## config.mk

```make
export PLATFORM = asap7
export DESIGN_NAME = tog_pulse_rx_flat
export DESIGN_NICKNAME = d
export VERILOG_FILES = /design/src/rtl/tog_pulse_rx_if.sv /design/src/rtl/tog_pulse_rx.sv /design/src/flat_wrapper.sv
export SDC_FILE = /design/constraint.sdc
export NUM_CORES = 1
export LEC_CHECK = 0
export ABC_AREA = 1
export BUFFER_PORTS_ARGS = -buffer_cell BUFx2_ASAP7_75t_R
export CORE_ASPECT_RATIO = 2
export CORE_MARGIN = 0.75
export CORE_UTILIZATION = 55
export CORNER = BC
export DETAILED_ROUTE_END_ITERATION = 10
export PLACE_DENSITY = 0.89
export SYNTH_ARGS = -nofsm -noshare
export SYNTH_HDL_FRONTEND = slang
export SYNTH_SLANG_ARGS = --single-unit
```

## constraint.sdc

```tcl
# times in ps, capacitances in fF
create_clock -name clk -period 210 [get_ports clk]
set_input_delay 10.5 -clock clk [delete_from_list [all_inputs] [get_ports clk]]
set_output_delay 10.5 -clock clk [all_outputs]
set_load 2 [all_outputs]
```

## src/rtl/tog_pulse_rx_if.sv

```systemverilog
// rtl/tog_pulse_rx_if.sv - valid/ready event handshake between the toggle receiver and its consumer
interface tog_pulse_rx_if;
   logic evt_valid;
   logic evt_ready;

   // Event source: presents pending events and observes the consumer's acceptance.
   modport master (
      output evt_valid,
      input  evt_ready
   );

   // Event consumer: sees pending events and accepts them.
   modport slave (
      input  evt_valid,
      output evt_ready
   );
endinterface

```

## src/rtl/tog_pulse_rx.sv

```systemverilog
// rtl/tog_pulse_rx.sv - toggle-event link receiver with saturating pending queue and toggle ack
module tog_pulse_rx #(
   parameter int SYNC_STAGES = 2,
   parameter int CNT_W       = 4,
   parameter int TOT_W       = 16
) (
   input  logic             clk,
   input  logic             rst,
   input  logic             tog_in,
   input  logic             clr_ovf,
   tog_pulse_rx_if.master   evt,
   output logic [CNT_W-1:0] pend_cnt,
   output logic [TOT_W-1:0] evt_total,
   output logic             ovf,
   output logic             ack_tog
);

   localparam logic [CNT_W-1:0] CNT_FULL = '1;
   localparam logic [CNT_W-1:0] CNT_ONE  = CNT_W'(1);
   localparam logic [TOT_W-1:0] TOT_ONE  = TOT_W'(1);

   // The synchroniser and edge tracker power up at 0 and are deliberately left out of reset,
   // so a level present while rst is held is absorbed without producing an event.
   logic [SYNC_STAGES-1:0] sync     = '0;
   logic                   tog_prev = 1'b0;

   logic tog_edge;
   logic pop;

   assign tog_edge      = sync[SYNC_STAGES-1] ^ tog_prev;
   assign evt.evt_valid = (pend_cnt != '0);
   assign pop           = evt.evt_valid & evt.evt_ready;

   // Bring the asynchronous toggle level into clk and remember the last synchronised level.
   always_ff @(posedge clk) begin
      sync     <= {sync[SYNC_STAGES-2:0], tog_in};
      tog_prev <= sync[SYNC_STAGES-1];
   end

   // Queue detected events, count all of them, flag drops when full and toggle ack per accepted event.
   always_ff @(posedge clk) begin
      if (rst) begin
         pend_cnt  <= '0;
         evt_total <= '0;
         ovf       <= 1'b0;
         ack_tog   <= 1'b0;
      end else begin
         if (tog_edge)
            evt_total <= evt_total + TOT_ONE;

         if (pop)
            ack_tog <= ~ack_tog;

         // A drop only happens when an edge arrives with no simultaneous pop and the queue is full;
         // a drop in the same cycle as clr_ovf keeps ovf set.
         if (tog_edge && !pop && (pend_cnt == CNT_FULL))
            ovf <= 1'b1;
         else if (clr_ovf)
            ovf <= 1'b0;

         case ({tog_edge, pop})
            2'b10: if (pend_cnt != CNT_FULL) pend_cnt <= pend_cnt + CNT_ONE;
            2'b01: pend_cnt <= pend_cnt - CNT_ONE;
            default: pend_cnt <= pend_cnt;
         endcase
      end
   end

endmodule

```

## src/flat_wrapper.sv

```systemverilog
// flat-port wrapper written by rule: the top's interface ports become plain ports
module tog_pulse_rx_flat 
#(
   parameter int SYNC_STAGES = 2,
   parameter int CNT_W       = 4,
   parameter int TOT_W       = 16
)
  (clk, rst, tog_in, clr_ovf, pend_cnt, evt_total, ovf, ack_tog, evt_evt_valid, evt_evt_ready);
  tog_pulse_rx_if evt_i ();
  input  logic clk;
  input  logic rst;
  input  logic tog_in;
  input  logic clr_ovf;
  output logic [CNT_W-1:0] pend_cnt;
  output logic [TOT_W-1:0] evt_total;
  output logic ovf;
  output logic ack_tog;
  output wire logic [$bits(evt_i.evt_valid)-1:0] evt_evt_valid;
  input wire logic [$bits(evt_i.evt_ready)-1:0] evt_evt_ready;
  assign evt_evt_valid = evt_i.evt_valid;
  assign evt_i.evt_ready = evt_evt_ready;
  tog_pulse_rx #(.SYNC_STAGES(SYNC_STAGES), .CNT_W(CNT_W), .TOT_W(TOT_W)) u_core (.clk(clk), .rst(rst), .tog_in(tog_in), .clr_ovf(clr_ovf), .evt(evt_i), .pend_cnt(pend_cnt), .evt_total(evt_total), .ovf(ovf), .ack_tog(ack_tog));
endmodule
```

==> results by group, run 1 <==
Route
  • Via count: 1,279
  • WL final: 309 um
  • ANT nets after route: 0
  • Vias/cell: about 5.1
  • Avg WL per Cell: 1.241 um
  • Drt initial violations: 22
  • Drt pass-1 iters: 4
  • DRC Markers: 0

Logic synthesis
  • #FFs+latches synth: 25
  • Mapped cell area: 19.14 um2
  • Compound-Gate Fraction of Synth Area: 16.76%
  • Largest family of logic cells by synthesized area: simple AND/OR/NAND/NOR gates
  • Post-synthesis sequential area ratio: 38.08%
  • Synth unique cells: 28
  • Post-Syn Nets: 158
  • Xor and xnor area share after synthesis: 0.8378%
  • Post-synthesis adder-cell area fraction: 1.066%
  • FFs w/ async S/R, synth: 0%
  • Top-count cell post-synth: DFFHQNx1
  • Largest area contributor in the netlist: DFFHQNx1
  • Top cells by area, synth: DFFHQNx1 38%, NOR2x1 8.2%, NAND2x1 7.3%
  • Simple-gate area share of the yosys netlist: about a third
  • Synthesis Warnings: 1
  • Synth Flop Type: DFFHQNx1
  • Yosys top cell area share: 38.08%
  • Synth Instances: 152
  • Synth top cells by count: 25 x DFFHQNx1, 24 x INVx1, 18 x NOR2x1, 16 x NAND2x1, 9 x OAI21x1
  • Average size of a mapped cell: 0.1259 um2

CTS
  • Clock Sinks: 25
  • CTS Buf Count: 3
  • Setup Buffers After CTS: 0
  • H-tree levels: 1
  • CTS root buf: BUFx2
  • Clk slew on worst S/H paths: 30 ps
  • Worst-Skew Late Latency: 37 ps
  • Clock Path Buffers: 2
  • CTS tree: done

Layout
  • Final Cell Area: between 20 and 25 um2
  • Final #Nets: around 200
  • Antenna Diode Count: 0
  • Share of cells above drive strength 1: between 30% and 40%
  • Area added between synthesis and finish: 23.38%

Timing
  • Fin. max-slew vios: 0
  • Pin slew with the least headroom to its limit: 114.1 ps
  • TNS Setup: 0 ps
  • RSZ-0062 raised after global routing: false
  • Fmax: about 5.3 GHz
  • Clock Skews: around 3.0 ps
  • Final Setup Violations: 0
  • Hold Violations, Final: 0
  • Fin worst setup slack: 20.47 ps
  • Period utilisation layout: between 90% and 100%
  • Rel. slew slack: 64.35%
  • Tmin final: 189.5 ps

Pwr
  • Sw frac: 35.45%
  • Sw Pwr: 151.5 uW
  • Cell internal pwr: 275.9 uW
  • PwrDens: 18,100 nW/um2
  • Power Total: roughly 430 uW
  • Seq pwr share: 49.2%
  • Combinational cell fraction of total power: 32.4%
  • P_leak: about 13 nW
  • Clock network fraction of total power: 18.4%
  • Peak VDD IR: 0.006443 V

Place
  • GPL Wtd Cong: 0.5434
  • # port buffers: 27
  • DP HPWL: 257 um
  • Pre-CTS WS: 20.29 ps
  • DP Area: about 23 um2

Setup path
  • Crit path DAT: 219 ps
  • Critical path's slowest cell: DFFHQNx1
  • Crit start category: flip-flop
  • Buffers plus inverters on the worst setup path: 0
  • Critical-path cell list: NAND2x1 > OAI21x1 > NOR2x2 > FAx1 > NAND2x1 > OAI21x1 > AND2x4 > NOR2x2
  • Endpoint type of the worst setup path: flip-flop
  • Crit path max-delay family: simple AND/OR/NAND/NOR gates
  • Kind of critical path: flip-flop to flip-flop
  • Critical Path RT: 239 ps
  • Max FO, Critical Path: 4
  • Crit path largest cell delay: 47 ps

Floorplanning
  • Die Ht: 9.842 um
  • # rows: 30
  • Top-Level Pins: 28
  • Starting Density: 56.84%
  • Die W: 5.671 um
  • Die area: 55.81 um2
  • Core area: 33.68 um2

Run status
  • Status: finished clean

Min path
  • Type of the most critical hold path: input port to flip-flop

Global route
  • Total grt overflow: 0
  • Global Route Usage Sum: 7.508%
  • First-pass GRT wire length: roughly 520 um
  • Vias in the first global route: 1,287
  • Largest net degree at the start of global routing: 18

Flow run
  • Max cap viols: 0
-- layout make-up --
class,instances,area (um2)
multi-input cells,93,10.15
fillers,198,10.06
flip-flops and latches,25,7.290
repair buffers,35,2.581
well taps,60,1.750
inverters,32,1.560
clock buffers,4,0.2916
-- path summary, 6_finish.rpt --
check | from | to | slack, ps | depth (start not counted)
setup / recovery | u_core.pend_cnt[0] | u_core.pend_cnt[2] | 20 | 8
hold / removal | clr_ovf | u_core.ovf | 1 | 4
setup reg to reg | u_core.pend_cnt[0] | u_core.pend_cnt[2] | 20 | 8
hold reg to reg | u_core.sync[0] | u_core.sync[1] | 30 | 1
-- repair_timing --
action / 4_1_cts / 5_1_grt
endpoints found under the hold margin: 6 / 0
hold buffers: 6 / 0
resized for setup: 0 / 0
-- stage by stage --
stage	instances	hold slack (ps)	utilization, %
CTS	249	1.360	70.13
global route	249	0.3713	70.13
finish	249	1.061	70.13
floorplan	152	1.302	-
global placement	239	12.24	67.97
detailed placement	239	12.29	67.97
-- per-layer routing --
layer / routed length (um) / global-route usage (%)
M6: 0 / 0
M4: 22 / 2.094
M3: 175 / 16.30
M5: 16 / 3.794
M2: 95 / 13.89
M7: 0 / 0
-- cell usage in the layout, fill, tap and decap left out --
cell type,instances
AOI211x1,1
INVx3,1
BUFx2,37
INVx1,24
NOR2x1,18
AND3x1,6
NOR3x1,3
BUFx3,2
AND4x1,2
OR3x4,1
AND3x2,1
NOR3x2,1
INVx2,6
NAND3x1,4
NAND2x2,1
OA21x2,7
AO21x2,1
AO21x1,4
OAI21x1,9
OA211x2,1
INVx4,1
FAx1,1
AOI21x1,6
DFFHQNx1,25
NOR2x2,3
AND2x4,2
XNOR2x2,1
NAND2x1,16
AND2x2,4
-- worst min-delay path, cell delays in order --
cell    delay (ps)
BUFx2           10
NOR2x1           5
AO21x1          12
AND2x2          14
-- registers in the layout (all words and copies together), names as in the netlist --
name	cells
u_core.sync	2
u_core.evt_total	16
u_core.ovf	1
u_core.pend_cnt	4
u_core.tog_prev	1
u_core.ack_tog	1
-- power by group through the flow --
stage | sequential, mW | clock [mW] | combinational, mW
after detailed placement | 0.218 | 0 | 0.137
final | 0.210 | 0.0787 | 0.138
after CTS | 0.211 | 0.0803 | 0.139
after global placement | 0.217 | 0 | 0.135
after global routing | 0.211 | 0.0856 | 0.145
after floorplan | 0.217 | 0 | 0.108
-- logic make-up (layout without fill, tap and decap cells) --
family / count (synthesis) / count (layout)
AND/OR/NAND/NOR: 62 / 62
flip-flops: 25 / 25
XOR/XNOR: 1 / 1
adder cells (fa/ha/maj): 1 / 1
buffers and inverters: 34 / 71
AO/OA/AOI/OAI: 29 / 29
(Power assumes the default switching activity.)
==> run 2, diff against run 1 <==
--- a/config.mk
+++ b/config.mk
@@ -5,14 +5,13 @@
 export SDC_FILE = /design/constraint.sdc
 export NUM_CORES = 1
 export LEC_CHECK = 0
-export ABC_AREA = 1
 export BUFFER_PORTS_ARGS = -buffer_cell BUFx2_ASAP7_75t_R
 export CORE_ASPECT_RATIO = 2
 export CORE_MARGIN = 0.75
 export CORE_UTILIZATION = 55
 export CORNER = BC
 export DETAILED_ROUTE_END_ITERATION = 10
-export PLACE_DENSITY = 0.89
+export PLACE_DENSITY = 0.9
 export SYNTH_ARGS = -nofsm -noshare
 export SYNTH_HDL_FRONTEND = slang
 export SYNTH_SLANG_ARGS = --single-unit
==> results by group, run 2 <==
Flow run
  • Max cap viols: 0 (unchanged)

Logic synthesis
  • Yosys top cell area share: 40.29% (+2.2 points)
  • Post-Syn Nets: 149 (-5.7%)
  • Synth top cells by count: 31 x INVx1, 25 x DFFHQNx1, 10 x OR3x1
  • FFs w/ async S/R, synth: 0% (unchanged)
  • Mapped cell area: 18.09 um2 (-5.5%)
  • Synth unique cells: 29 (+3.6%)
  • Synth Instances: 143 (-5.9%)
  • #FFs+latches synth: 25 (unchanged)
  • Synth Flop Type: DFFHQNx1
  • Synthesis Warnings: 1 (unchanged)
  • Largest area contributor in the netlist: DFFHQNx1
  • Top cells by area, synth: DFFHQNx1 40%, INVx1 7.5%, XNOR2x2 5.3%
  • Top-count cell post-synth: INVx1
  • Average size of a mapped cell: 0.1265 um2 (+0.46%)
  • Post-synthesis sequential area ratio: 40.29% (+2.2 points)

Setup path
  • FF-to-FF Start: u_core.sync[1]
  • Crit path DAT: 230 ps (+11 ps)
  • Critical-path cell list: XOR2x2 > NOR3x2 > FAx1 > INVx1 > OR3x1 > NOR2x1 > OR4x2
  • Crit start category: flip-flop
  • Max FO, Critical Path: 7 (+3)
  • Critical Path RT: 240 ps (about the same)
  • Kind of critical path: flip-flop to flip-flop
  • Critical path depth: 7 (-1)
  • Endpoint type of the worst setup path: flip-flop
  • Crit path largest cell delay: 49 ps (+2 ps)
  • Buffers plus inverters on the worst setup path: 1 (+1)
  • Crit path max-delay family: simple AND/OR/NAND/NOR gates
  • Worst R2R Path Depth: 7 (-1)
  • R2r setup slk: 11 ps (-10 ps)
  • Critical path's slowest cell: DFFHQNx1
  • Worst r2r dst: u_core.pend_cnt[2]

CTS
  • Setup Buffers After CTS: 0 (unchanged)
  • Hold Buf Count CTS: 6 (unchanged)
  • CTS tree: done
  • Clock Sinks: 25 (unchanged)
  • Clock Path Buffers: 2 (unchanged)
  • Clk slew on worst S/H paths: 30 ps (about the same)
  • CTS root buf: BUFx2
  • CTS resizes: 0 (unchanged)
  • Worst-Skew Late Latency: 37 ps (about the same)
  • CTS Buf Count: 3 (unchanged)
  • H-tree levels: 1 (unchanged)

Timing
  • Rel. slew slack: 73.06% (+8.7 points)
  • Tmin final: 199.3 ps (+9.815 ps)
  • Period utilisation layout: 94.93% (+4.7 points)
  • Final Setup Violations: 0 (unchanged)
  • Fmax: 5.016 GHz (-4.9%)
  • Clock Skews: 2.764 ps (-0.2610 ps)
  • Fin. max-slew vios: 0 (unchanged)
  • TNS Setup: 0 ps (unchanged)
  • Hold Violations, Final: 0 (unchanged)
  • Pin slew with the least headroom to its limit: 86.20 ps (-27.90 ps)
  • Fin worst setup slack: 10.66 ps (-9.815 ps)
  • RSZ-0062 raised after global routing: false

Route
  • Via count: 1,326 (+3.7%)
  • Drt initial violations: 27 (+23%)
  • Vias/cell: 5.571 (+8.5%)
  • WL final: 325 um (+5.2%)
  • ANT nets after route: 0 (unchanged)
  • Drt pass-1 iters: 4 (unchanged)
  • DRC Markers: 0 (unchanged)
  • Avg WL per Cell: 1.366 um (+10%)

Place
  • # port buffers: 27 (unchanged)
  • DP HPWL: 266.3 um (+3.6%)
  • Placed cells: 228 (-4.6%)
  • Pre-CTS WS: 10.37 ps (-9.916 ps)
  • GPL Wtd Cong: 0.4996 (-8.1%)

Run status
  • Status: finished clean

Layout
  • Commonest cells after routing, fill and taps aside: 36 x BUFx2, 31 x INVx1, 25 x DFFHQNx1, 10 x OR3x1
  • Max FFs per register: 16 (unchanged)
  • Share of cells above drive strength 1: 40.00% (+3.0 points)
  • Final core occ: 72.09% (+2.0 points)
  • Largest Register: u_core.evt_total
  • Commonest non-fill, non-tap cell in the layout: BUFx2
  • Antenna Diode Count: 0 (unchanged)
  • Top flop regs: u_core.evt_total (16), u_core.pend_cnt (4), u_core.sync (2)
  • Area added between synthesis and finish: 24.66%
  • Final #Nets: 187 (-4.6%)
  • Layout Cells excl Fill: 238 (-4.4%)

Floorplanning
  • Die Ht: 9.610 um (-2.4%)
  • Core area: 31.29 um2 (-7.1%)
  • Top-Level Pins: 28 (unchanged)
  • Starting Density: 57.83% (+0.99 points)
  • Die area: 53.38 um2 (-4.4%)
  • Die W: 5.555 um (-2.0%)
  • # rows: 29 (-3.3%)

Global route
  • Total grt overflow: 0 (unchanged)
  • Global Route Usage Sum: 7.986% (+0.48 points)
  • First-pass GRT wire length: 535 um (+2.7%)
  • Largest net degree at the start of global routing: 20 (+2)
  • Vias in the first global route: 1,391 (+8.1%)

Min path
  • Worst hold path startpoint: rst
  • Type of the most critical hold path: input port to flip-flop
  • Hold Path End: u_core.pend_cnt[3]
  • Worst hold path depth: 3 (-1)

Pwr
  • Power Total: 487.4 uW (+14%)
  • PwrDens: 21,610 nW/um2 (+19%)
  • P_leak: 14.12 nW (+6.2%)
  • Peak VDD IR: 0.006260 V (-2.8%)
==> run 2: cell types whose count changed after synthesis, moves of 6 or more <==
cell / previous run / this run
NOR2x1: 18 / 8
OR3x1: 0 / 10
NAND2x1: 16 / 1
INVx2: 6 / 0
INVx1: 24 / 31
OA21x2: 7 / 1
==> run 2: worst max path at each step <==
| stage | startpoint | end | slack (ps) |
|---|---|---|---|
| after floorplan | u_core.pend_cnt[0] | u_core.pend_cnt[2] | 10 |
| after global placement | u_core.sync[1] | u_core.pend_cnt[2] | 19 |
| after detailed placement | u_core.sync[1] | u_core.pend_cnt[2] | 10 |
| after CTS | u_core.sync[1] | u_core.pend_cnt[2] | 12 |
| after global routing | u_core.sync[1] | u_core.pend_cnt[2] | 5 |
| final | u_core.sync[1] | u_core.pend_cnt[2] | 11 |
==> run 2: metal layers <==
metal / up-vias / routed length (um) / share of wire, % / global-route usage, %
M6: 0 / 0 / 0 / 0
M7: - / 0 / 0 / 0
M5: 0 / 12 / 3.7 / 3.068
M3: 59 / 196 / 60 / 18.95
M2: 700 / 100 / 31 / 14.19
M4: 23 / 16 / 4.9 / 1.892
M1: 544 / - / - / -
==> run 2: cell type report <==
cell class	instances	area (um2)
multi-input cells	83	9.010
fillers	157	8.733
flip-flops and latches	25	7.290
repair buffers	37	2.756
well taps	58	1.691
inverters	31	1.356
clock buffers	4	0.4520
==> run 2: cells by family after synthesis <==
kind of cell | count (synthesis) | synth area share [%]
simple gates | 54 | 29.98
buf+inv | 35 | 9.911
compound gates | 21 | 12.49
flops | 25 | 40.29
fa+ha+maj | 1 | 1.128
xor+xnor | 7 | 6.205
==> run 2: per-stage QoR <==
step	hold slack, ps	instance area (um2)
after detailed placement	12.37	21.67
final	0.7722	22.56
after CTS	0.4490	22.56
after floorplan	1.302	18.09
after global routing	0.4046	22.56
after global placement	12.30	21.67
==> run 2: report_power, final <==
part	internal (mW)	switching [mW]	total [mW]	leakage [nW]
clock network	0.0520	0.0551	0.107	0.359
logic	0.0782	0.0911	0.169	9.70
registers	0.202	0.00925	0.211	4.06
total	0.332	0.155	0.487	14.1
==> run 2: worst reg2reg max path: stages (launching register included) <==
cell      delay (ps)
DFFHQNx1          49
XOR2x2            35
NOR3x2            21
FAx1              30
INVx1             14
OR3x1             24
NOR2x1             8
OR4x2             13
==> run 3, diff against run 2 <==
--- a/config.mk
+++ b/config.mk
@@ -10,6 +10,7 @@
 export CORE_MARGIN = 0.75
 export CORE_UTILIZATION = 55
 export CORNER = BC
+export CTS_CLUSTER_DIAMETER = 10
 export DETAILED_ROUTE_END_ITERATION = 10
 export PLACE_DENSITY = 0.9
 export SYNTH_ARGS = -nofsm -noshare
==> constraint.sdc (replaced) <==
# times in ps, capacitances in fF
create_clock -name clk -period 210 [get_ports clk]
set_input_delay 42 -clock clk [delete_from_list [all_inputs] [get_ports clk]]
set_output_delay 42 -clock clk [all_outputs]
set_load 2 [all_outputs]
==> results by group, run 3 (synthesis results as in run 2) <==
Floorplanning
  • Core area: 31.29 um2 (unchanged)
  • Die area: 53.38 um2 (unchanged)
  • # rows: 29 (unchanged)
  • Die W: 5.555 um (unchanged)
  • Die Ht: 9.610 um (unchanged)
  • Starting Density: 57.83% (unchanged)
  • Top-Level Pins: 28 (unchanged)

CTS
  • Clk slew on worst S/H paths: 32 ps (+2 ps)
  • Worst-Skew Late Latency: 37 ps (about the same)
  • H-tree levels: 1 (unchanged)
  • Clock Path Buffers: 2 (unchanged)
  • CTS tree: done
  • Setup Buffers After CTS: 0 (unchanged)
  • CTS resizes: 0 (unchanged)
  • Hold Buf Count CTS: 0 (-6)
  • Clock Sinks: 25 (unchanged)
  • CTS root buf: BUFx2
  • CTS Buf Count: 3 (unchanged)

Pwr
  • Peak VDD IR: 0.006989 V (+12%)
  • P_leak: 14.03 nW (-0.62%)
  • PwrDens: 21,680 nW/um2 (+0.35%)

Timing
  • Fmax: 5.012 GHz (about the same)
  • Rel. slew slack: 83.00% (+9.9 points)
  • Period utilisation layout: 95.02% (about the same)
  • RSZ-0062 raised after global routing: false
  • Fin. max-slew vios: 0 (unchanged)
  • Hold Violations, Final: 0 (unchanged)
  • Final Setup Violations: 0 (unchanged)
  • TNS Setup: 0 ps (unchanged)
  • Pin slew with the least headroom to its limit: 54.39 ps (-31.80 ps)
  • Clock Skews: 3.848 ps (+1.084 ps)
  • Tmin final: 199.5 ps (+0.1931 ps)

Place
  • # port buffers: 27 (unchanged)
  • Placed cells: 230 (+0.88%)
  • DP HPWL: 262.7 um (-1.4%)
  • GPL Wtd Cong: 0.4963 (-0.66%)

Layout
  • FF/Latch Area: 7.290 um2 (unchanged)
  • Fillcell total: 181 (+15%)
  • Multi-input logic area: 9.010 um2 (unchanged)
  • Max FFs per register: 16 (unchanged)
  • Top flop regs: u_core.evt_total (16), u_core.pend_cnt (4), u_core.sync (2)
  • Commonest cells after routing, fill and taps aside: 31 x INVx1, 31 x BUFx2, 25 x DFFHQNx1, 10 x OR3x1
  • Layout Cells excl Fill: 235 (-1.3%)
  • Largest Register: u_core.evt_total
  • Share of cells above drive strength 1: 38.98% (-1.0 points)
  • Antenna Diode Count: 0 (unchanged)
  • Area added between synthesis and finish: 23.61%
  • Final #Nets: 184 (-1.6%)

Setup path
  • Kind of critical path: flip-flop to flip-flop
  • Buffers plus inverters on the worst setup path: 1 (unchanged)
  • Critical path's slowest cell: DFFHQNx1
  • R2r setup slk: 10 ps (about the same)
  • Crit start category: flip-flop
  • Crit path largest cell delay: 49 ps (about the same)
  • Endpoint type of the worst setup path: flip-flop
  • Critical Path RT: 239 ps (about the same)
  • Max FO, Critical Path: 7 (unchanged)
  • Crit path max-delay family: simple AND/OR/NAND/NOR gates
  • Critical-path cell list: XOR2x2 > NOR3x2 > FAx1 > INVx1 > OR3x1 > NOR2x1 > OR4x2
  • Crit path DAT: 229 ps (about the same)

Global route
  • First-pass GRT wire length: 526 um (-1.7%)
  • Global Route Usage Sum: 7.961% (-0.024 points)
  • Total grt overflow: 0 (unchanged)
  • Largest net degree at the start of global routing: 15 (-25%)
  • Vias in the first global route: 1,320 (-5.1%)

Route
  • Vias/cell: 5.757 (+3.3%)
  • Drt initial violations: 28 (+3.7%)
  • Drt pass-1 iters: 2 (-2)
  • DRC Markers: 0 (unchanged)
  • Via count: 1,353 (+2.0%)
  • ANT nets after route: 0 (unchanged)
  • Avg WL per Cell: 1.366 um (about the same)
  • WL final: 321 um (-1.2%)

Flow run
  • Max cap viols: 0 (unchanged)

Run status
  • Status: finished clean

Min path
  • Type of the most critical hold path: input port to flip-flop
[run 3: changes by cell type in the layout (fill, tap and decap cells not counted), sizes merged]
cell / previous run / this run
BUF: 41 / 38
[run 3: cell type report]
type                            count  area share, %
Sequential cell                    25          32.59
Inverter                           31          6.063
Tap cell                           58          7.562
Clock buffer                        4          2.021
Multi-Input combinational cell     83          40.29
Timing Repair Buffer               34          11.47
[run 3: power breakdown]
group | internal, mW | switching [mW]
Combinational | 0.0776 | 0.0907
Clock | 0.0519 | 0.0544
Sequential | 0.202 | 0.00860
Total | 0.331 | 0.154
[run 3: worst paths after layout]
path | startpoint | end | depth (start not counted)
max reg2reg | u_core.sync[1] | u_core.pend_cnt[2] | 7
min reg2reg | u_core.sync[0] | u_core.sync[1] | 1
max | u_core.sync[1] | u_core.pend_cnt[2] | 7
min | tog_in | u_core.sync[0] | 2
[run 3: routing by layer]
layer	vias up	wire length (um)	track usage [%]
M1	538	-	-
M2	720	99	14.07
M3	68	184	18.34
M4	27	19	2.064
M5	0	17	3.731
M6	0	0	0
M7	-	0	0
[run 3: per-stage QoR]
| stage | area, um2 | utilization (%) | worst slack (ps) | hold slack (ps) | power (mW) |
|---|---|---|---|---|---|
| after floorplan | 18.09 | - | 9.853 | 28.16 | 0.3514 |
| after global placement | 21.84 | 69.80 | 18.60 | 28.73 | 0.3806 |
| after detailed placement | 21.84 | 69.80 | 12.34 | 29.41 | 0.3848 |
| after CTS | 22.29 | 71.25 | 11.51 | 0.8659 | 0.4850 |
| after global routing | 22.37 | 71.48 | 2.314 | 10.74 | 0.4982 |
| final | 22.37 | 71.48 | 10.46 | 12.93 | 0.4849 |
[run 3: worst reg2reg max path, stage by stage (launching register included)]
cell and delay, ps:
DFFHQNx1 49, XOR2x2 34, NOR3x2 21, FAx1 30, INVx1 14, OR3x1 24, NOR2x1 8, OR4x2 13
